===== src/rtl/bin_mult_pkg.sv =====
// Shared types and width helpers for the binary XNOR/AND popcount MAC stream.
package bin_mult_pkg;

  typedef enum logic [1:0] {
    ACCUM = 2'd0,
    DRAIN = 2'd1,
    HOLD  = 2'd2
  } state_t;

  // Bits needed to hold any count in 0..max_val.
  function automatic int cnt_width(input int max_val);
    return $clog2(max_val + 1);
  endfunction

  // Bits needed to index n entries, never less than one.
  function automatic int idx_width(input int n);
    return (n > 1) ? $clog2(n) : 1;
  endfunction

endpackage


===== src/rtl/bin_popcount.sv =====
// Purely combinational population count of an N-bit vector.
module bin_popcount #(
  parameter int N = 49,
  parameter int W = 6
) (
  input  logic [N-1:0] vec,
  output logic [W-1:0] count
);

  always_comb begin
    count = '0;
    for (int i = 0; i < N; i++) begin
      count = count + W'(vec[i]);
    end
  end

endmodule


===== src/rtl/bin_xnor_mac_stream.sv =====
// Streaming binary MAC: per-channel XNOR/AND against stored weights, popcount,
// accumulate NCH beats, then present count and binarised sign on valid/ready.
module bin_xnor_mac_stream
  import bin_mult_pkg::*;
#(
  parameter  int KW    = 7,
  parameter  int NCH   = 4,
  parameter  int THR   = (NCH * KW * KW + 1) / 2,
  localparam int N     = KW * KW,
  localparam int AW    = idx_width(NCH),
  localparam int P1_W  = cnt_width(KW * KW),
  localparam int ACC_W = cnt_width(NCH * KW * KW)
) (
  input  logic             clk,
  input  logic             rst,
  input  logic             c_rst,
  input  logic             wgt_we,
  input  logic [AW-1:0]    wgt_addr,
  input  logic [N-1:0]     wgt_data,
  input  logic             img_valid,
  output logic             img_ready,
  input  logic [N-1:0]     img_data,
  input  logic             and_mode,
  output logic             out_valid,
  input  logic             out_ready,
  output logic [ACC_W-1:0] out_popcount,
  output logic             out_sign,
  output logic [1:0]       dbg_state
);

  // Handshake rule on both ports: a transfer happens on a rising edge where
  // valid and ready are both high; valid never waits on ready, and a held
  // output keeps its payload stable until the transfer edge.

  localparam logic [AW-1:0] LAST_K = AW'(NCH - 1);

  logic [N-1:0]     wgt [NCH];
  state_t           state;
  logic [AW-1:0]    k;
  logic [P1_W-1:0]  p1;
  logic             p1_v;
  logic [ACC_W-1:0] acc;
  logic [N-1:0]     masked;
  logic [P1_W-1:0]  pc;
  logic             accept;

  assign accept = img_valid && img_ready;

  // The read happens before the edge, so a same-edge write is not yet visible.
  always_comb begin
    masked = '0;
    if (and_mode) masked = img_data & wgt[k];
    else          masked = ~(img_data ^ wgt[k]);
  end

  bin_popcount #(
    .N (N),
    .W (P1_W)
  ) u_popcount (
    .vec   (masked),
    .count (pc)
  );

  // c_rst keeps the weights; only the full reset clears them.
  always_ff @(posedge clk) begin
    if (rst) begin
      for (int i = 0; i < NCH; i++) wgt[i] <= '0;
    end else if (wgt_we && (int'(wgt_addr) < NCH)) begin
      wgt[wgt_addr] <= wgt_data;
    end
  end

  always_ff @(posedge clk) begin
    if (rst || c_rst) begin
      state     <= ACCUM;
      k         <= '0;
      p1        <= '0;
      p1_v      <= 1'b0;
      acc       <= '0;
      img_ready <= 1'b1;
      out_valid <= 1'b0;
    end else begin
      p1_v <= accept;
      if (accept) p1 <= pc;
      if (p1_v) acc <= acc + ACC_W'(p1);

      case (state)
        ACCUM: begin
          if (accept) begin
            if (k == LAST_K) begin
              k         <= '0;
              state     <= DRAIN;
              img_ready <= 1'b0;
            end else begin
              k <= k + 1'b1;
            end
          end
        end
        DRAIN: begin
          state     <= HOLD;
          out_valid <= 1'b1;
        end
        HOLD: begin
          // p1_v is always low here, so clearing acc cannot lose a beat.
          if (out_ready) begin
            acc       <= '0;
            state     <= ACCUM;
            out_valid <= 1'b0;
            img_ready <= 1'b1;
          end
        end
        default: begin
          state     <= ACCUM;
          k         <= '0;
          acc       <= '0;
          img_ready <= 1'b1;
          out_valid <= 1'b0;
        end
      endcase
    end
  end

  assign out_popcount = out_valid ? acc : '0;
  assign out_sign     = out_valid && (acc >= ACC_W'(THR));
  assign dbg_state    = state;

endmodule

===== config.mk =====
export PLATFORM = ihp-sg13g2
export DESIGN_NAME = bin_xnor_mac_stream
export DESIGN_NICKNAME = d
export VERILOG_FILES = /design/src/rtl/bin_mult_pkg.sv /design/src/rtl/bin_popcount.sv /design/src/rtl/bin_xnor_mac_stream.sv
export SDC_FILE = /design/constraint.sdc
export NUM_CORES = 1
export LEC_CHECK = 0
export BUFFER_PORTS_ARGS = -buffer_cell sg13g2_buf_2
export CELL_PAD_IN_SITES_DETAIL_PLACEMENT = 2
export CELL_PAD_IN_SITES_GLOBAL_PLACEMENT = 2
export CORE_AREA = 20 20 284 287
export CTS_BUF_LIST = sg13g2_buf_2 sg13g2_buf_4 sg13g2_buf_8
export DETAILED_ROUTE_END_ITERATION = 10
export DIE_AREA = 0 0 304 307
export GPL_TIMING_DRIVEN = 0
export PLACE_DENSITY_LB_ADDON = 0.1
export SETUP_SLACK_MARGIN = 0.15
export SYNTH_ARGS = -nofsm -noshare
export SYNTH_HDL_FRONTEND = slang
export SYNTH_SLANG_ARGS = --single-unit

===== constraint.sdc =====
create_clock -name clk -period 4.52 [get_ports clk]
set_input_delay 0.678 -clock clk [delete_from_list [all_inputs] [get_ports clk]]
set_output_delay 0.678 -clock clk [all_outputs]
set_load 0.01 [all_outputs]

==> out/results.ini, run 1 <==
[sta]
clock.fmax_ghz=0.242
finalCritPeriodShare_pct=91.6
final_max_slew_viol_count=0
setup_viol=0
finalHoldViolCount=0
rsz0062_at_grt=no
slew_headroom_pct=85.1
period_needed_ns=4.14
worst_slack_ns=0.380
tightest_slew_ns=0.374
holdWs_ns=0.302
skew_ns=0.0104
drv_fanout=0
tns_ns=0

[clock_tree]
clkSinkCount=219
cts_buffers=38
h-tree-depth=3
cts_tree=done
cts-root-buf=buf_8
clk_latency_ns=0.31
path_clk_slew_ns=0.04
hold_buffers=0
cts_max_path_buffers=3

[outcome]
status=finished, final reports clean

[logic_synthesis]
yosysWarnings=1
synth_compound_area_share_pct=13.5
synth-xor-area-share_pct=6.56
synthFlopType=dfrbpq_1
ys_ff_latch=219
synth_comb_area_leader=simple AND/OR/NAND/NOR gates
yosys.area_share.simple_pct=24.6
ys_seq_area_share_pct=37.9
muxShareOfSynthArea_pct=9.83
netlist_area_um2=28300
syn_avg_cell_area_um2=14.9
synthDistinctLibCells=40
syn_inst=1899

[critical_path]
critPathMostFrequentCell=xnor2_1
start_kind=register
crit_path_max_incr_delay_ns=0.25
worstSetupPathType=reg -> reg
critPathCaptureType=register
worst-path-max-fanout=8
crit_path_top_delay_cell=buf_2
worst_ep_arrival_time_ns=4.32
required_ns=4.70

[power]
power.total_uw=6330
leakagePower_uw=2.31
peakVddDrop_mv=10.6
p_per_area_nw_per_um2=192

[die]
ios=120
fp.dieH_um=307
die_x_um=304
dieArea_um2=93300
core_area_um2=68700
num_tap_cells=0
start_util_pct=41.2
rows=69

[detailed_routing]
wl_per_cell_um=36.6
ant_nets=0
vias=14680
first_iter_violations=740
drc=0
via_per_inst=6.18
drt_first_pass_iters=4
routed_wl_um=87000

[finish]
final_cell_mix=315 x nand2_1, 254 x buf_1, 219 x dfrbpq_1, 219 x tiehi, 201 x o21ai_1
drive_above_1_share_pct=10.0
nets=2476
antennaDiodeCount=0
final_common_cell=nand2_1
syn2layout_area_growth_pct=16.0

[placed_design]
dp_hpwl_um=70000
place.gp.congestion=0.499
portBuffers=94
dp_slack_ns=-1.45

[grt]
grt-ovfl-total=0
grt_max_degree=9
grt_antenna_before_repair=0
grt_pass1_wl_um=126000
grt_util_all_layers_pct=12.0
grt_pass1_vias=15398

[worst_hold_path]
hp-class=reg -> reg

[flow_run]
drv_cap=0

[through the flow]
| step | area [µm²] | std cells | utilization (%) |
|---|---|---|---|
| finish | 32900 | 2375 | 47.8 |
| global route | 32900 | 2375 | 47.8 |
| CTS | 32700 | 2359 | 47.5 |
| global placement | 30800 | 2211 | 44.8 |
| detailed placement | 31500 | 2306 | 45.8 |
| floorplan | 29900 | 2117 | - |
[registers in the layout (all words and copies together) (netlist names), named ones only]
name,count
out_valid,1
p1_v,1
acc,8
dbg_state,2
wgt,196
k,2
img_ready,1
p1,6
[Yosys cell counts, types with 2 or more instances]
library cell    n  share of area, %
buf_16          4              0.64
dfrbpq_1      219                38
and3_1          7              0.31
nand2_2         2             0.077
or4_1           4              0.20
mux4_1         64               8.6
mux2_1         18               1.2
a21oi_1        99               3.2
buf_8           5              0.42
nor3_1         45               1.4
nor4_1          3              0.12
nand3_1        27              0.86
xor2_1         33               1.7
a22oi_1        20              0.77
and4_1          9              0.46
a221oi_1       20               1.0
nor2b_1        43               1.4
nor2_1         97               2.5
buf_1         169               4.3
nand3b_1        6              0.27
nand4_1        15              0.58
buf_2          33               1.1
buf_4          11              0.56
a21o_1         44               2.0
or3_1          14              0.63
nand2b_1      172               5.5
xnor2_1        95               4.9
inv_1          34              0.65
nand2_1       315               8.1
and2_1         42               1.3
o21ai_1       201               6.4
a21oi_2         2              0.10
or2_1          20              0.64
[per-layer routing]
layer | wire, µm | track usage (%) | vias to the layer above
Metal2 | 47600 | 30.9 | 7025
Metal5 | 10 | 0 | -
Metal4 | 2700 | 0.390 | 2
Metal1 | - | - | 7338
Metal3 | 36800 | 18.1 | 315
[final cells by class]
type / count / area, µm²
sequential: 219 / 10700
clock inverter: 4 / 36.3
clock buffer: 42 / 991
buffer: 222 / 2000
inverter: 35 / 196
timing repair buffer: 212 / 1880
multi-input combinational: 1422 / 15400
tie: 219 / 1590
fill: 4620 / 35900
[power by group]
group	internal [µW]	switching, µW
sequential	2710	26.1
combinational	1040	1270
clock	692	581
total	4440	1880
[worst max-delay path: cells and delay by family (launching register included)]
kind                      cells  cell delay, ns
buffers and inverters        12            1.55
xor gates and xnor gates      6            0.88
and+or+nand+nor               6            0.75
AOI/OAI and AO/OA             4            0.43
muxes                         1            0.19
DFF                           1            0.18
[logic make-up (layout without fill, tap and decap cells)]
| logic type | Yosys count | count (layout) |
|---|---|---|
| mux | 83 | 83 |
| other cells | 1 | 219 |
| compound gates | 386 | 386 |
| xor+xnor | 128 | 128 |
| simple gates | 825 | 825 |
| buf+inv | 257 | 515 |
| flops | 219 | 219 |
[path summary, 6_finish.rpt]
kind / start / end / slack [ns] / cells after the start
worst min register to register: wgt[3][48] / wgt[3][48] / 0.30 / 2
worst min-delay path: wgt[3][48] / wgt[3][48] / 0.30 / 2
worst max register to register: register / p1[4] / 0.38 / 29
worst max-delay path: register / p1[4] / 0.38 / 29
[repair_timing]
| action | 4_1_cts | 5_1_grt |
|---|---|---|
| setup buffers | 7 | 16 |
| pin swaps | 6 | 13 |
| endpoints found under the setup margin | 6 | 4 |
| gates resized for setup | 30 | 19 |
Power figures use the tool's default switching activity.
==> inputs of run 2 (changes only) <==
--- a/config.mk
+++ b/config.mk
@@ -13,7 +13,7 @@
 export DETAILED_ROUTE_END_ITERATION = 10
 export DIE_AREA = 0 0 304 307
 export GPL_TIMING_DRIVEN = 0
-export PLACE_DENSITY_LB_ADDON = 0.1
+export PLACE_DENSITY = 0.83
 export SETUP_SLACK_MARGIN = 0.15
 export SYNTH_ARGS = -nofsm -noshare
 export SYNTH_HDL_FRONTEND = slang
==> out/results.ini, run 2 (same netlist as run 1, synthesis figures left out) <==
[die]
num_tap_cells=0  ; unchanged
fp.dieH_um=307  ; unchanged
core_area_um2=68700  ; unchanged
start_util_pct=41.2  ; unchanged
die_x_um=304  ; unchanged
dieArea_um2=93300  ; unchanged
rows=69  ; unchanged
ios=120  ; unchanged

[finish]
final_cell_mix=315 x nand2_1, 247 x buf_1, 219 x dfrbpq_1, 219 x tiehi, 201 x o21ai_1
fill_cells=4550  ; -1.5%
drive_above_1_share_pct=9.78  ; -0.24 points
multi_input_area_um2=15400  ; about the same
post-route-util_pct=47.5  ; -0.31 points
regMostFlops=wgt
largest_reg_flops=196  ; unchanged
antennaDiodeCount=0  ; unchanged
nets=2467  ; -0.36%
reg_top3=wgt: 196 flops, acc: 8 flops, p1: 6 flops
ff_latch_area_um2=10700  ; unchanged
syn2layout_area_growth_pct=15.2
final_common_cell=nand2_1

[sta]
skew_ns=0.0116  ; +0.00112 ns
worst_slack_ns=0.346  ; -0.0340 ns
setup_viol=0  ; unchanged
clock.fmax_ghz=0.240  ; -0.81%
drv_fanout=0  ; unchanged
tightest_slew_ns=0.341  ; -0.0330 ns
slew_headroom_pct=86.4  ; +1.3 points
finalHoldViolCount=0  ; unchanged
period_needed_ns=4.17  ; +0.0340 ns
finalCritPeriodShare_pct=92.3  ; +0.75 points
rsz0062_at_grt=no
holdWs_ns=0.300  ; -0.00209 ns
final_max_slew_viol_count=0  ; unchanged

[detailed_routing]
drt_first_pass_iters=5  ; +1
first_iter_violations=781  ; +5.5%
ant_nets=0  ; unchanged
drc=0  ; unchanged
vias=14636  ; -0.30%
wl_per_cell_um=36.7  ; +0.22%
routed_wl_um=86700  ; -0.38%
via_per_inst=6.20  ; +0.29%

[grt]
grt_max_degree=9  ; unchanged
grt_antenna_before_repair=0  ; unchanged
grt_pass1_vias=15289  ; -0.71%
grt-ovfl-total=0  ; unchanged
grt_util_all_layers_pct=11.9  ; -0.15 points
grt_pass1_wl_um=125000  ; -0.57%

[clock_tree]
clkSinkCount=219  ; unchanged
clk_latency_ns=0.29  ; -0.02 ns
h-tree-depth=2  ; -1
hold_buffers=0  ; unchanged
cts_buffers=33  ; -13%
cts_tree=done
cts-root-buf=buf_8
path_clk_slew_ns=0.03  ; about the same
cts_max_path_buffers=3  ; unchanged

[outcome]
status=finished, final reports clean

[critical_path]
required_ns=4.68  ; -0.02 ns
worstSetupPathType=in -> reg
start_kind=primary input
worst_ep_arrival_time_ns=4.34  ; +0.02 ns
critPathCaptureType=register
worst-path-max-fanout=8  ; unchanged

[placed_design]
dp_slack_ns=-1.54  ; -0.0942 ns
place.gp.congestion=0.498  ; -0.14%
dp_hpwl_um=70300  ; +0.40%
portBuffers=94  ; unchanged

[power]
combPwrFrac_pct=38.2  ; +1.6 points
netSwitchingFraction_pct=30.0  ; +0.28 points
p_per_area_nw_per_um2=189  ; -1.8%
p_sw_uw=1850  ; -1.5%
peakVddDrop_mv=9.50  ; -11%
p_seq_share_pct=44.4  ; +1.1 points
clockPowerShare_pct=17.4  ; -2.8 points
p_int_uw=4320  ; -2.8%
leakagePower_uw=2.34  ; +1.0%

[worst_hold_path]
hp-class=reg -> reg

[flow_run]
drv_cap=0  ; unchanged

[run 2: cell count changes in the layout (fill, tap and decap cells not counted)]
cell,before,now
buf_8,50,44
a21oi_1,97,98
inv_2,1,2
inv_4,1,0
inv_1,36,35
buf_4,26,25
buf_1,254,247
a21oi_2,4,3
buf_2,142,143
[run 2: power by group through the flow]
stage	sequential [µW]	clock (µW)	combinational [µW]
5_1_grt	2740	1140	2560
2_1_floorplan	2760	0	1700
6_report	2740	1070	2360
3_5_place_dp	2770	0	2190
4_1_cts	2740	1070	2230
3_3_place_gp	2760	0	2070
[run 2: layer usage]
| layer | global-route usage [%] | routed length [µm] |
|---|---|---|
| Metal2 | 30.7 | 47600 |
| Metal3 | 17.9 | 36600 |
| Metal4 | 0.129 | 2250 |
| Metal5 | 0.0473 | 198 |
[run 2: through the flow]
| stage | power (µW) | instances | TNS [ns] | instance area, µm² |
|---|---|---|---|---|
| 6_report | 6170 | 2361 | 0 | 32700 |
| 3_5_place_dp | 4960 | 2306 | -7.74 | 31500 |
| 2_1_floorplan | 4460 | 2117 | 0 | 29900 |
| 4_1_cts | 6040 | 2348 | 0 | 32400 |
| 3_3_place_gp | 4830 | 2211 | 0 | 30800 |
| 5_1_grt | 6440 | 2361 | 0 | 32700 |
[run 2: worst max-delay path, stage by stage]
cell and delay [ns]:
buf_2 0.10, buf_4 0.15, buf_2 0.10, buf_4 0.14
buf_4 0.13, buf_4 0.14, buf_4 0.14, buf_4 0.15
buf_2 0.13, buf_4 0.17, a21oi_2 0.06, nor2_2 0.11
xnor2_1 0.12, xnor2_1 0.17, xor2_1 0.16, xnor2_1 0.11
buf_2 0.12, xor2_1 0.13, xnor2_1 0.11, buf_2 0.12
nand3_1 0.17, and4_1 0.14, nor4_2 0.18, buf_8 0.13
nand3_1 0.09, a21o_1 0.16, o21ai_1 0.10, nand3b_1 0.10
[run 2: worst paths after layout]
path / from / end / slack (ns) / depth (start not counted)
worst min register to register: wgt[3][13] / wgt[3][13] / 0.30 / 2
worst max-delay path: and_mode / p1[4] / 0.35 / 28
worst max register to register: register / p1[4] / 0.39 / 30
worst min-delay path: wgt[3][13] / wgt[3][13] / 0.30 / 2
[run 2: repair_timing]
item	in CTS	in global routing
resized for setup	33	22
setup buffers	6	13
endpoints found under the setup margin	6	4
pin swaps	6	11
[run 2: area by class of cell]
class | count | share of cell area, %
Sequential cell | 219 | 32.9
Inverter | 35 | 0.622
Multi-Input combinational cell | 1422 | 47.3
Buffer | 222 | 6.10
Clock buffer | 33 | 2.38
Tie cell | 219 | 4.87
Timing Repair Buffer | 208 | 5.82
Clock inverter | 3 | 0.0611
==> inputs of run 3 (changes only) <==
--- a/config.mk
+++ b/config.mk
@@ -13,7 +13,7 @@
 export DETAILED_ROUTE_END_ITERATION = 10
 export DIE_AREA = 0 0 304 307
 export GPL_TIMING_DRIVEN = 0
-export PLACE_DENSITY = 0.83
+export PLACE_DENSITY = 0.94
 export SETUP_SLACK_MARGIN = 0.15
 export SYNTH_ARGS = -nofsm -noshare
 export SYNTH_HDL_FRONTEND = slang
==> out/results.ini, run 3 (same netlist as run 1, synthesis figures left out) <==
[finish]
regMostFlops=wgt
final_cell_mix=315 x nand2_1, 252 x buf_1, 219 x dfrbpq_1, 219 x tiehi, 201 x o21ai_1
ff_latch_area_um2=10700  ; unchanged
final_common_cell=nand2_1
fill_cells=4569  ; +0.42%
reg_top3=wgt: 196 flops, acc: 8 flops, p1: 6 flops
largest_reg_flops=196  ; unchanged
syn2layout_area_growth_pct=15.8
nets=2469  ; +0.081%
post-route-util_pct=47.8  ; +0.25 points
drive_above_1_share_pct=9.84  ; +0.051 points
antennaDiodeCount=0  ; unchanged
multi_input_area_um2=15400  ; unchanged

[grt]
grt_pass1_wl_um=137000  ; +9.3%
use_metal2_pct=34.8  ; +4.1 points
grt-ovfl-total=0  ; unchanged
grt_pass1_vias=15793  ; +3.3%
grt_util_all_layers_pct=13.0  ; +1.2 points
grt_busiest_layer=Metal2
grt_antenna_before_repair=0  ; unchanged
grt_max_degree=9  ; unchanged
gr-usage-metal4_pct=0.900  ; +0.77 points
use_metal3_pct=18.4  ; +0.51 points

[die]
num_tap_cells=0  ; unchanged
die_x_um=304  ; unchanged
core_area_um2=68700  ; unchanged
start_util_pct=41.2  ; unchanged
dieArea_um2=93300  ; unchanged
rows=69  ; unchanged
ios=120  ; unchanged
fp.dieH_um=307  ; unchanged

[worst_hold_path]
min-delay-start=wgt[0][13]
hold_end=wgt[0][13]
hold_depth=2  ; unchanged
hp-class=reg -> reg

[sta]
drv_fanout=0  ; unchanged
slew_headroom_pct=82.2  ; -4.2 points
tns_ns=0  ; unchanged
finalHoldViolCount=0  ; unchanged
clock.fmax_ghz=0.239  ; -0.18%
rsz0062_at_grt=no
setup_viol=0  ; unchanged
holdWs_ns=0.304  ; +0.00393 ns
final_max_slew_viol_count=0  ; unchanged
skew_ns=0.0111  ; -0.000488 ns
tightest_slew_ns=0.447  ; +0.106 ns
finalCritPeriodShare_pct=92.5  ; +0.17 points
period_needed_ns=4.18  ; +0.00771 ns

[detailed_routing]
drt_first_pass_iters=5  ; unchanged
first_iter_violations=1122  ; +44%
ant_nets=0  ; unchanged
routed_wl_um=95400  ; +10%
via_per_inst=6.64  ; +7.1%
wl_per_cell_um=40.3  ; +9.7%
drc=0  ; unchanged
vias=15721  ; +7.4%

[critical_path]
reg2reg_slack_ns=0.38  ; about the same
reg2reg_depth=31  ; +3.3%
critPathMostFrequentCell=buf_2
cp_top_family=buffers and inverters
r2r-end=p1[3]
worstSetupPathType=in -> reg
crit_path_top_delay_cell=buf_4
critPathCaptureType=register
start_kind=primary input
worst_ep_arrival_time_ns=4.36  ; +0.02 ns
critPathBufInv=16  ; +3
required_ns=4.70  ; +0.02 ns
crit_path_max_incr_delay_ns=0.17  ; about the same
worst-path-max-fanout=8  ; unchanged

[placed_design]
portBuffers=94  ; unchanged
dp_hpwl_um=71400  ; +1.7%
place.gp.congestion=0.494  ; -0.80%

[outcome]
status=finished, final reports clean

[clock_tree]
cts_tree=done
clk_latency_ns=0.29  ; about the same
cts_buffers=38  ; +15%
path_clk_slew_ns=0.03  ; about the same
clkSinkCount=219  ; unchanged
h-tree-depth=3  ; +1
cts_max_path_buffers=3  ; unchanged
hold_buffers=0  ; unchanged
cts-root-buf=buf_8

[power]
leakagePower_uw=2.34  ; +0.11%
peakVddDrop_mv=6.94  ; -27%
p_per_area_nw_per_um2=194  ; +2.7%

[flow_run]
drv_cap=0  ; unchanged

[run 3: changes by cell type in the layout (fill, tap and decap cells not counted), sizes merged]
cell | before | now
buf | 463 | 471
[run 3: cell type report]
type	count	area share, %
Tie cell	219	4.84
Buffer	222	6.08
Inverter	35	0.597
Timing Repair Buffer	205	5.53
Sequential cell	219	32.7
Clock buffer	44	3.16
Multi-Input combinational cell	1422	47.0
Clock inverter	3	0.0553
[run 3: timing repair]
item | 4_1_cts | 5_1_grt
resized for setup | 29 | 14
setup buffers | 5 | 11
pin swaps | 4 | 11
endpoints found under the setup margin | 6 | 4
[run 3: worst min-delay path: stages, from the launching register on]
cell and delay, ns:
dfrbpq_1 0.18, nand2b_1 0.04, o21ai_1 0.05
[run 3: power breakdown]
| group | switching, µW | internal [µW] |
|---|---|---|
| combinational | 1290 | 1030 |
| sequential | 30.7 | 2710 |
| clock | 579 | 720 |
| total | 1900 | 4460 |
[run 3: how the worst max path moves through the flow]
| stage | from | to | slack [ns] | cells past startpoint |
|---|---|---|---|---|
| after detailed placement | register | p1[3] | -1.59 | 29 |
| after CTS | register | p1[3] | 0.16 | 26 |
| after global placement | and_mode | p1[4] | 0.50 | 22 |
| final | and_mode | p1[3] | 0.34 | 30 |
| after global routing | and_mode | p1[4] | 0.16 | 30 |
| after floorplan | and_mode | p1[3] | 1.15 | 23 |
[run 3: metal layers]
| metal | routed length, µm | up-vias |
|---|---|---|
| Metal1 | - | 7331 |
| Metal3 | 37600 | 667 |
| Metal4 | 5800 | 22 |
| Metal2 | 51700 | 7701 |
| Metal5 | 252 | - |
[run 3: stage by stage]
stage,cell area [µm²],power (µW),cells,worst slack (ns)
finish,32800,6370,2369,0.339
global route,32800,6660,2369,0.155
CTS,32700,6290,2358,0.163
detailed placement,31500,4970,2306,-1.59
global placement,30800,4820,2211,0.496
floorplan,29900,4460,2117,1.15
